**src/rtl/spix_pkg.sv**
```systemverilog
// Shared definitions for the SPIX/sLiSCP SB-box datapath: rotation amounts and FSM state encoding.
package spix_pkg;
   localparam int SB_ROT_A = 5;
   localparam int SB_ROT_B = 1;

   typedef enum logic [1:0] {IDLE, RUN, DONE} sb_state_t;
endpackage

```
**src/rtl/sb_round.sv**
```systemverilog
// One Simeck-style Feistel round, purely combinational; rotations wrap modulo W.
module sb_round
   import spix_pkg::*;
#(
   parameter int W = 32
) (
   input  logic [W-1:0] l,
   input  logic [W-1:0] r,
   input  logic         rc_bit,
   output logic [W-1:0] l_nxt,
   output logic [W-1:0] r_nxt
);
   localparam int RA = SB_ROT_A % W;
   localparam int RB = SB_ROT_B % W;

   logic [W-1:0] rot_a;
   logic [W-1:0] rot_b;
   logic [W-1:0] c;

   // a zero rotation degenerates cleanly: the right shift by W yields 0
   assign rot_a = (l << RA) | (l >> (W - RA));
   assign rot_b = (l << RB) | (l >> (W - RB));
   assign c     = {{(W-1){1'b1}}, rc_bit};

   assign l_nxt = (rot_a & l) ^ rot_b ^ r ^ c;
   assign r_nxt = l;
endmodule

```
**src/rtl/sb_core.sv**
```systemverilog
// Parametrised SB box: ROUNDS Feistel rounds on a 2W-bit word, UNROLL rounds per clock,
// valid/ready on both sides with back-to-back acceptance out of DONE.
//
//   state | meaning
//   IDLE  | waiting for a word, in_ready high
//   RUN   | UNROLL rounds applied per cycle, cnt tracks the first round of the group
//   DONE  | result held on x_out until out_ready; may accept the next word
module sb_core
   import spix_pkg::*;
#(
   parameter int W      = 32,
   parameter int ROUNDS = 8,
   parameter int UNROLL = 2
) (
   input  logic              clk,
   input  logic              rst,
   input  logic              in_valid,
   output logic              in_ready,
   input  logic [2*W-1:0]    x_in,
   input  logic [ROUNDS-1:0] rc,
   output logic              out_valid,
   input  logic              out_ready,
   output logic [2*W-1:0]    x_out
);
   localparam int CW = $clog2(ROUNDS) + 1;
   localparam logic [CW-1:0] CNT_LAST = CW'(ROUNDS - UNROLL);
   localparam logic [CW-1:0] CNT_STEP = CW'(UNROLL);

   if (ROUNDS < 1 || UNROLL < 1 || (ROUNDS % UNROLL) != 0) begin : g_bad_cfg
      $error("sb_core: UNROLL must be >= 1 and divide ROUNDS");
   end

   sb_state_t         state, state_d;
   logic [2*W-1:0]    x_q;
   logic [ROUNDS-1:0] rc_q;
   logic [UNROLL-1:0] rc_win;
   logic [CW-1:0]     cnt;
   logic              accept;
   logic [W-1:0]      l_ch [UNROLL+1];
   logic [W-1:0]      r_ch [UNROLL+1];

   assign l_ch[0] = x_q[2*W-1:W];
   assign r_ch[0] = x_q[W-1:0];
   assign rc_win  = UNROLL'(rc_q >> cnt);

   for (genvar j = 0; j < UNROLL; j++) begin : g_round
      sb_round #(.W(W)) u_round (
         .l      (l_ch[j]),
         .r      (r_ch[j]),
         .rc_bit (rc_win[j]),
         .l_nxt  (l_ch[j+1]),
         .r_nxt  (r_ch[j+1])
      );
   end

   assign accept = in_valid & in_ready;
   assign x_out  = x_q;

   always_ff @(posedge clk) begin
      if (rst) begin
         state <= IDLE;
         x_q   <= '0;
         rc_q  <= '0;
         cnt   <= '0;
      end else begin
         state <= state_d;
         if (accept) begin
            x_q  <= x_in;
            rc_q <= rc;
            cnt  <= '0;
         end else if (state == RUN) begin
            x_q <= {l_ch[UNROLL], r_ch[UNROLL]};
            if (cnt != CNT_LAST) begin
               cnt <= cnt + CNT_STEP;
            end
         end
      end
   end

   always_comb begin
      state_d = state;
      case (state)
         IDLE:    if (in_valid) state_d = RUN;
         RUN:     if (cnt == CNT_LAST) state_d = DONE;
         DONE:    if (out_ready) state_d = in_valid ? RUN : IDLE;
         default: state_d = IDLE;
      endcase
   end

   always_comb begin
      in_ready  = (state == IDLE) || ((state == DONE) && out_ready);
      out_valid = (state == DONE);
   end
endmodule

```
**config.mk**
```make
export PLATFORM = ihp-sg13g2
export DESIGN_NAME = sb_core
export DESIGN_NICKNAME = d
export VERILOG_FILES = /design/src/rtl/spix_pkg.sv /design/src/rtl/sb_round.sv /design/src/rtl/sb_core.sv
export SDC_FILE = /design/constraint.sdc
export NUM_CORES = 1
export LEC_CHECK = 0
export BUFFER_PORTS_ARGS = -buffer_cell sg13g2_buf_2
export CAP_MARGIN = 40
export CELL_PAD_IN_SITES_DETAIL_PLACEMENT = 0
export CELL_PAD_IN_SITES_GLOBAL_PLACEMENT = 2
export CORE_MARGIN = 22
export CORE_UTILIZATION = 37
export CTS_CLUSTER_DIAMETER = 30
export CTS_CLUSTER_SIZE = 4
export DETAILED_ROUTE_END_ITERATION = 8
export PLACE_DENSITY_LB_ADDON = 0.3
export REMOVE_ABC_BUFFERS = 1
export SYNTH_ARGS = -nofsm -noshare
export SYNTH_HDL_FRONTEND = slang
export SYNTH_SLANG_ARGS = --single-unit
```
**constraint.sdc**
```tcl
create_clock -name clk -period 3.7 [get_ports clk]
set_input_delay 1.11 -clock clk [delete_from_list [all_inputs] [get_ports clk]]
set_output_delay 1.11 -clock clk [all_outputs]
set_load 0.03 [all_outputs]
```
==> results of run 1 <==
through the flow:
stage | area (um^2) | power (mW) | utilization, %
final | 11400 | 3.50 | 49.1
after global routing | 11400 | 3.70 | 49.1
after CTS | 11400 | 3.53 | 49.1
after detailed placement | 10700 | 2.59 | 45.8
after global placement | 10700 | 2.57 | 45.8
after floorplan | 9070 | 2.24 | -
cell type report:
type                    instances  area (um^2)
clock inverters                 3         16.3
repair buffers                185         1600
clock buffers                  17          749
fillers                      1473        11900
flip-flops and latches         77         3770
inverters                       3         16.3
tie cells                      77          559
multi-input cells             453         4730
final timing paths:
check,from,end,slack [ps],cells past startpoint
setup / recovery,out_ready,in_ready,1150,4
hold / removal,rc_q[1],rc_q[1],300,2
setup reg to reg,state[0],x_out[40],1950,9
hold reg to reg,rc_q[1],rc_q[1],300,2
critical path: cells and delay by family:
family | cells | cell delay, ps
buffers and inverters | 2 | 200
AND/OR/NAND/NOR | 2 | 130
metal layers:
metal | GRT usage [%] | routed length [um] | up-vias
Metal1 | - | - | 2415
Metal4 | 0.182 | 411 | 0
Metal3 | 13.2 | 10700 | 70
Metal2 | 19.9 | 12200 | 2047
Metal5 | 0 | 0 | -
kinds of logic (layout without fill, tap and decap cells):
logic type / after synthesis / after routing / synth area share [%]
AO/OA/AOI/OAI: 147 / 147 / 16.6
XOR/XNOR: 128 / 128 / 21.1
buffers and inverters: 41 / 208 / 3.42
flip-flops: 77 / 77 / 42.8
multiplexers: 2 / 2 / 0.865
other: 1 / 77 / 0.0824
AND/OR/NAND/NOR: 176 / 176 / 15.1
sequential cells by signal, indices dropped and copies added, names as in the netlist:
register / flops
x_out: 64
state: 2
rc_q: 8
cnt: 3
where the power goes:
part,internal (mW),switching (mW)
combinational,0.495,0.638
sequential,1.30,0.136
clock,0.649,0.284
layout by cell type (no fill, tap or decap):
master	instances
nor3_1	3
xor2_1	2
nor2b_1	2
o21ai_1	4
and4_1	1
nor4_1	1
dfrbpq_1	77
nor3_2	1
or2_1	1
a21oi_1	77
buf_16	16
nand2_2	1
and2_1	1
mux4_1	2
a221oi_1	2
buf_1	44
a22oi_1	62
nand2_1	147
buf_8	1
buf_2	141
tiehi	77
nor2_1	11
nand3_1	2
nand2b_1	4
a21o_1	2
inv_1	6
or2_2	1
xnor2_1	126
==> summary.txt, run 1 <==
max-slew violation count = 0
TritonCTS clock tree = built
num ports = 142
top cell types by occurrence after synthesis = 147 x nand2_1, 126 x xnor2_1, 77 x a21oi_1, 77 x dfrbpq_1, 62 x a22oi_1
# Max-Cap Violations = 0
# Taps = 0
Row Count = 40
via density per instance = 5.56
gr ovfl total = 0
fin crit period = 2550 ps
max-fanout violation count = 1
post-CTS setup buffers = 0
Synth Cell Area = 8810 um^2
port bufs = 141
Clock Skews = 4.82 ps
initial detailed-routing violation count = 198
Synth Instances = 572
number of global-route vias before repair = 4913
die area = 39300 um^2
worst setup margin = 1150 ps
total track usage = 8.14%
crit end category = output port
initial antenna violation count = 0
PostCTS Resize Cnt = 0
dominant cells by area after synthesis = dfrbpq_1 43%, xnor2_1 21%, nand2_1 12%, a21oi_1 7.9%, a22oi_1 7.6%
DRC Markers = 0
area grow syn2layout = 29.9%
Initial Util = 37.8%
Slew @ Worst Pin = 330 ps
Highest Clock Rate = 0.392 GHz
largest net degree at the start of global routing = 17
status = finished, violations left
most common cell in the netlist = nand2_1
die width = 198 um
flops & latches, synth = 77
Avg Inst Size Synth = 15.4 um^2
CTS max path bufs = 2
RSZ-0062 raised after global routing = false
post-DR wirelength/cell = 28.6 um
Detail Route Antenna Nets = 0
Worst slew margin = 86.8%
clock latency on the worst-skew pair = 300 ps
Die Y = 198 um
Final Hold Viols = 0
HPWL after DPL = 18.9 mm
total CTS buffers = 17
clk sinks = 77
first-pass GRT wire length = 35.6 mm
Worst Setup Start Kind = primary input
Leak = 788 nW
delay of the slowest critical-path stage = 150 ps
prevailing post-synth register cell = dfrbpq_1
maximum VDD drop = 9.34 mV
critical path cell sequence = buf_2 -> nor2b_1 -> nor2_1 -> buf_2
Via Count = 4532
CTS clk-pin slew, worst paths = 30 ps
Crit path top cell by count = buf_2
crit path max-delay cell type = buf_2
setup TNS = 0 ps
Hold Path Class = register to register
DRT Wirelength = 23.3 mm
Synth area leader = dfrbpq_1
# hold bufs at CTS = 0
final setup vio count = 0
CP max FO = 3
share of post-route cells with drive strength above 1 = 19.8%
critical path class = primary input to output port
Final period util = 69.0%
fin cells = 815
register area share after synthesis = 42.8%
worst path required time = 2590 ps
Arrival @ worst endpoint = 1440 ps
worst slack, placed = 1150 ps
placed cells = 795
top cell type's share of synthesized area = 42.8%
GPL Wtd Cong = 0.543
CTS Root Buffer Type = buf_8
Hold WS = 297 ps
antenna cells = 0
first-pass iteration count of the detailed router = 4
power per cell area = 306 nW/um^2
Yosys cell types = 26
yosys warns = 1
H-tree depth = 4
Core Box Area = 23300 um^2
# nets final = 890
failing checks = max-fanout violations
No activity file was read; power rests on OpenSTA's default activity.
==> run 2, diff against run 1 <==
--- a/config.mk
+++ b/config.mk
@@ -10,7 +10,7 @@
 export CELL_PAD_IN_SITES_DETAIL_PLACEMENT = 0
 export CELL_PAD_IN_SITES_GLOBAL_PLACEMENT = 2
 export CORE_MARGIN = 22
-export CORE_UTILIZATION = 37
+export CORE_UTILIZATION = 31
 export CTS_CLUSTER_DIAMETER = 30
 export CTS_CLUSTER_SIZE = 4
 export DETAILED_ROUTE_END_ITERATION = 8
==> constraint.sdc (replaced) <==
create_clock -name clk -period 2.2 [get_ports clk]
set_input_delay 0.66 -clock clk [delete_from_list [all_inputs] [get_ports clk]]
set_output_delay 0.66 -clock clk [all_outputs]
set_load 0.03 [all_outputs]
==> run 2 against run 1 <==
The run still ends with max-fanout violations unresolved. Sequential share of layout area down 0.10 points. Cell area up 0.32%. Die area up 15%. Worst hold slack worse by 0.69 ps. Critical path depth unchanged. Non-clock buffer count up 5. Count of clock-buffer cells in the layout unchanged. Combinational power up 71%. Clock power up 69%. Utilization down 8.0 points. Via count up 1.8%. First-iteration DRC count down 5.1%. Critical path type unchanged. Critical endpoint unchanged.
==> summary.txt, run 2 (synthesized netlist as in run 1, its figures left out) <==
area grow syn2layout = 30.3% (was 29.9%)
Via Count = 4615 (was 4532)
design area = 11500 um^2 (was 11400 um^2)
Hold Path Class = register to register (unchanged)
Leak = 1080 nW (was 788 nW)
first-pass iteration count of the detailed router = 4 (unchanged)
max-slew violation count = 0 (unchanged)
antenna cells = 0 (unchanged)
# Taps = 0 (unchanged)
DRC Markers = 0 (unchanged)
Initial Util = 31.5% (was 37.8%)
worst path required time = 1540 ps (was 2590 ps)
area of the multi-input gates = 4730 um^2 (unchanged)
Row Count = 44 (was 40)
worst setup margin = 547 ps (was 1150 ps)
Highest Clock Rate = 0.605 GHz
Arrival @ worst endpoint = 990 ps (was 1440 ps)
# nets final = 895 (was 890)
post-CTS setup buffers = 0 (unchanged)
total track usage = 7.50% (was 8.14%)
HPWL after DPL = 20.0 mm (was 18.9 mm)
die width = 213 um (was 198 um)
number of global-route vias before repair = 4954 (was 4913)
final setup vio count = 0 (unchanged)
share of post-route cells with drive strength above 1 = 19.6% (was 19.8%)
register area = 3770 um^2 (unchanged)
TritonCTS clock tree = built (unchanged)
H-tree depth = 4 (unchanged)
max layer used = Metal4 (unchanged)
post-DR wirelength/cell = 30.4 um (was 28.6 um)
first-pass GRT wire length = 37.3 mm (was 35.6 mm)
CP max FO = 3 (unchanged)
clock latency on the worst-skew pair = 300 ps (about the same)
dpl cell area = 10700 um^2 (about the same)
PostCTS Resize Cnt = 0 (unchanged)
# hold bufs at CTS = 0 (unchanged)
CTS max path bufs = 2 (unchanged)
RSZ-0062 raised after global routing = false (unchanged)
critical path class = primary input to output port (unchanged)
CTS clk-pin slew, worst paths = 30 ps (about the same)
commonest non-fill, non-tap cell in the layout = nand2_1 (unchanged)
initial detailed-routing violation count = 188 (was 198)
Slew @ Worst Pin = 441 ps (was 330 ps)
Die Y = 213 um (was 198 um)
Final period util = 75.1%
failing checks = max-fanout violations (unchanged)
power per cell area = 517 nW/um^2 (was 306 nW/um^2)
Detail Route Antenna Nets = 0 (unchanged)
largest net degree at the start of global routing = 17 (unchanged)
Fillers = 1793 (was 1473)
status = finished, violations left (unchanged)
Clock Skews = 2.26 ps (was 4.82 ps)
Worst Setup Start Kind = primary input (unchanged)
Finished Core Util = 41.1% (was 49.1%)
gr ovfl total = 0 (unchanged)
clk sinks = 77 (unchanged)
Hold WS = 296 ps (was 297 ps)
wire length on Metal2 = 13.5 mm (was 12.2 mm)
Core Box Area = 27900 um^2 (was 23300 um^2)
Metal4 Wirelength = 405 um (was 411 um)
via density per instance = 5.63 (was 5.56)
Worst slew margin = 82.4% (was 86.8%)
worst slack, placed = 258 ps (was 1150 ps)
initial antenna violation count = 0 (unchanged)
commonest cells after routing, fill and taps aside = 147 x nand2_1, 141 x buf_2, 126 x xnor2_1 (unchanged)
GPL Wtd Cong = 0.531 (was 0.543)
CTS Root Buffer Type = buf_8 (unchanged)
port bufs = 141 (unchanged)
max-fanout violation count = 1 (unchanged)
Final Hold Viols = 0 (unchanged)
maximum VDD drop = 11.5 mV (was 9.34 mV)
setup TNS = 0 ps (unchanged)
DRT Wirelength = 24.9 mm (was 23.3 mm)
die area = 45200 um^2 (was 39300 um^2)
total CTS buffers = 17 (unchanged)
crit end category = output port (unchanged)
Metal3 wire len = 11.1 mm (was 10.7 mm)
# Max-Cap Violations = 0 (unchanged)
num ports = 142 (unchanged)
fin crit period = 1650 ps
max reg flops = 64 (unchanged)
==> run 2: cell count changes in the layout (fill, tap and decap cells not counted) <==
cell,delta
buf_1,+5
==> run 2: path summary, 6_finish.rpt <==
check	slack (ps)	end	cells past startpoint	start
worst max-delay path	550	in_ready	4	out_ready
worst min-delay path	300	rc_q[2]	2	rc_q[2]
worst max register to register	620	x_out[32]	7	x_out[62]
worst min register to register	300	rc_q[2]	2	rc_q[2]
==> run 2: power by group <==
group,switching (mW),internal [mW]
logic,1.09,0.834
clock network,0.491,1.09
registers,0.235,2.19
==> run 2: final cells by class <==
class	count	area share [%]
multi-input cells	453	41.2
repair buffers	190	14.2
inverters	3	0.142
tie cells	77	4.87
clock buffers	17	6.53
clock inverters	3	0.142
flip-flops and latches	77	32.9
==> run 2: stage by stage <==
step / instances / power [mW]
2_1_floorplan: 610 / 3.76
3_3_place_gp: 800 / 4.35
3_5_place_dp: 800 / 4.38
4_1_cts: 820 / 5.99
5_1_grt: 820 / 6.25
6_report: 820 / 5.93
==> run 2: routing by layer <==
layer	GRT usage, %	vias to the layer above
Metal4	0.0297	0
Metal1	-	2415
Metal3	11.8	93
Metal2	19.0	2107
Metal5	0	-
==> run 2: worst max-delay path: stages <==
cell and delay [ps]:
buf_2 50, nor2b_1 40, nor2_1 100, buf_2 150
==> run 3, diff against run 2 <==
==> constraint.sdc (replaced) <==
create_clock -name clk -period 1.46 [get_ports clk]
set_input_delay 0.438 -clock clk [delete_from_list [all_inputs] [get_ports clk]]
set_output_delay 0.438 -clock clk [all_outputs]
set_load 0.03 [all_outputs]
==> run 3 against run 2 <==
The run still ends with max-fanout violations unresolved. Sequential power up 50%. Critical endpoint is now x_out[32]. Via count up 2.5%. Critical path depth up 4. Final cell count up 3.4%. Flip-flop and latch count unchanged. Clock power up 51%. Combinational power up 58%. First-iteration DRC count up 9.6%.
==> summary.txt, run 3 (synthesized netlist as in run 1, its figures left out) <==
status = finished, violations left (unchanged)
failing checks = max-fanout violations (unchanged)
sw power = 2.76 mW (was 1.82 mW)
Highest Clock Rate = 0.741 GHz
final setup vio count = 0 (unchanged)
initial detailed-routing violation count = 206 (was 188)
share of post-route cells with drive strength above 1 = 22.1% (was 19.6%)
crit path max-delay cell type = dfrbpq_1 (was buf_2)
max-fanout violation count = 1 (unchanged)
sw frac = 30.5% (was 30.7%)
area of the multi-input gates = 4730 um^2 (unchanged)
Fillers = 1821 (was 1793)
Worst slew margin = 88.0% (was 82.4%)
r2r setup slk = 110 ps (was 620 ps)
Finished Core Util = 42.5% (was 41.1%)
critical path class = register to register (was primary input to output port)
total track usage = 7.37% (was 7.50%)
reg-to-reg endpoint = x_out[32] (unchanged)
delay of the slowest critical-path stage = 230 ps (was 150 ps)
via density per instance = 5.58 (was 5.63)
Metal3 wire len = 10.9 mm (was 11.1 mm)
Crit path top cell by count = xnor2_1 (was buf_2)
total power = 9.05 mW (was 5.93 mW)
placed cells = 826 (was 800)
first-pass iteration count of the detailed router = 4 (unchanged)
Initial Util = 31.5% (unchanged)
critical path cell sequence = xnor2_1 -> xnor2_1 -> xor2_1 -> buf_2 -> nand3_1 -> a21oi_1 -> o21ai_1 -> a221oi_1 (was buf_2 -> nor2b_1 -> nor2_1 -> buf_2)
DRT Wirelength = 24.8 mm (was 24.9 mm)
antenna cells = 0 (unchanged)
part of the power in registers = 40.0% (was 40.8%)
CTS max path bufs = 2 (unchanged)
Die Y = 213 um (unchanged)
# Taps = 0 (unchanged)
die width = 213 um (unchanged)
total CTS buffers = 17 (unchanged)
clock latency on the worst-skew pair = 300 ps (about the same)
CTS Root Buffer Type = buf_8 (unchanged)
internal power = 6.29 mW (was 4.11 mW)
number of global-route vias before repair = 4953 (was 4954)
CTS clk-pin slew, worst paths = 30 ps (about the same)
largest net degree at the start of global routing = 17 (unchanged)
port bufs = 141 (unchanged)
fin crit period = 1350 ps
reg-to-reg startpoint = x_out[31] (was x_out[62])
Via Count = 4732 (was 4615)
DRC Markers = 0 (unchanged)
maximum VDD drop = 23.3 mV (was 11.5 mV)
first-pass GRT wire length = 36.7 mm (was 37.3 mm)
HPWL after DPL = 20.3 mm (was 20.0 mm)
Arrival @ worst endpoint = 1500 ps (was 990 ps)
max-slew violation count = 0 (unchanged)
# Max-Cap Violations = 0 (unchanged)
power per cell area = 763 nW/um^2 (was 517 nW/um^2)
Slew @ Worst Pin = 300 ps (was 441 ps)
die area = 45200 um^2 (unchanged)
commonest non-fill, non-tap cell in the layout = buf_2 (was nand2_1)
gr ovfl total = 0 (unchanged)
# hold bufs at CTS = 0 (unchanged)
commonest cells after routing, fill and taps aside = 153 x buf_2, 147 x nand2_1, 126 x xnor2_1 (was 147 x nand2_1, 141 x buf_2, 126 x xnor2_1)
Critical Path Start = x_out[31] (was out_ready)
Worst Reg-to-Reg Cells = 8 (was 7)
# nets final = 923 (was 895)
worst path required time = 1610 ps (was 1540 ps)
Core Box Area = 27900 um^2 (unchanged)
area grow syn2layout = 34.8% (was 30.3%)
initial antenna violation count = 0 (unchanged)
Final period util = 92.5%
post-DR wirelength/cell = 29.2 um (was 30.4 um)
Hold Path Class = register to register (unchanged)
crit end category = register (was output port)
Final Hold Viols = 0 (unchanged)
Row Count = 44 (unchanged)
Clock Skews = 4.60 ps (was 2.26 ps)
Gate power share = 33.6% (was 32.5%)
Worst Setup Start Kind = register (was primary input)
TritonCTS clock tree = built (unchanged)
clk sinks = 77 (unchanged)
RSZ-0062 raised after global routing = false (unchanged)
GPL Wtd Cong = 0.523 (was 0.531)
register area = 3770 um^2 (unchanged)
num ports = 142 (unchanged)
Leak = 1050 nW (was 1080 nW)
fin cells = 848 (was 820)
setup TNS = 0 ps (unchanged)
wire length on Metal2 = 13.5 mm (about the same)
H-tree depth = 4 (unchanged)
CP max FO = 4 (was 3)
worst setup path end = x_out[32] (was in_ready)
max reg flops = 64 (unchanged)
Detail Route Antenna Nets = 0 (unchanged)
Metal4 Wirelength = 353 um (was 405 um)
Clk network pwr share = 26.4% (was 26.7%)
run 3: cell types whose count changed in the layout (fill, tap and decap cells not counted), sizes merged:
cell	delta
buf	+28
run 3: final cells by class:
type	instances	area share [%]
flip-flops and latches	77	31.8
tie cells	77	4.71
clock inverters	3	0.138
clock buffers	17	6.31
repair buffers	218	17.1
multi-input cells	453	39.8
inverters	3	0.138
run 3: worst max-delay path, delay by kind of cell (launching register included):
family / cells / cell delay (ps)
AOI/OAI and AO/OA: 3 / 330
xor gates and xnor gates: 3 / 430
buffers and inverters: 1 / 130
DFF: 1 / 230
and+or+nand+nor: 1 / 90
run 3: repair_timing:
item	4_1_cts	5_1_grt
setup buffers	0	2
setup endpoints to repair	0	13
gates resized for setup	0	4
run 3: layer usage:
metal | GRT usage [%] | up-vias
Metal1 | - | 2481
Metal2 | 18.7 | 2179
Metal3 | 11.6 | 70
Metal4 | 0 | 2
Metal5 | 0 | -
run 3: power groups by stage:
| stage | combinational, mW | sequential (mW) | clock (mW) |
|---|---|---|---|
| after CTS | 3.04 | 3.64 | 2.44 |
| final | 3.04 | 3.62 | 2.39 |
| after floorplan | 1.84 | 3.83 | 0 |
| after global routing | 3.33 | 3.67 | 2.52 |
| after global placement | 3.00 | 3.65 | 0 |
| after detailed placement | 3.02 | 3.66 | 0 |
run 3: stage by stage:
| step | hold slack [ps] | instance area (um^2) | setup WS, ps |
|---|---|---|---|
| after CTS | 290 | 11800 | 59.9 |
| after global routing | 278 | 11900 | 3.40 |
| after detailed placement | 296 | 11100 | -196 |
| after floorplan | 271 | 9070 | -1740 |
| after global placement | 291 | 11100 | 3.35 |
| final | 299 | 11900 | 110 |
run 3: worst min path at each step:
stage / from / end / slack (ps) / cells after the start
final: rc_q[0] / rc_q[0] / 300 / 2
after global routing: x_in[52] / x_out[52] / 280 / 3
after CTS: x_in[38] / x_out[38] / 290 / 3
after detailed placement: rc_q[0] / rc_q[0] / 300 / 2
after global placement: rc_q[1] / rc_q[1] / 290 / 2
after floorplan: rc_q[2] / rc_q[2] / 270 / 2
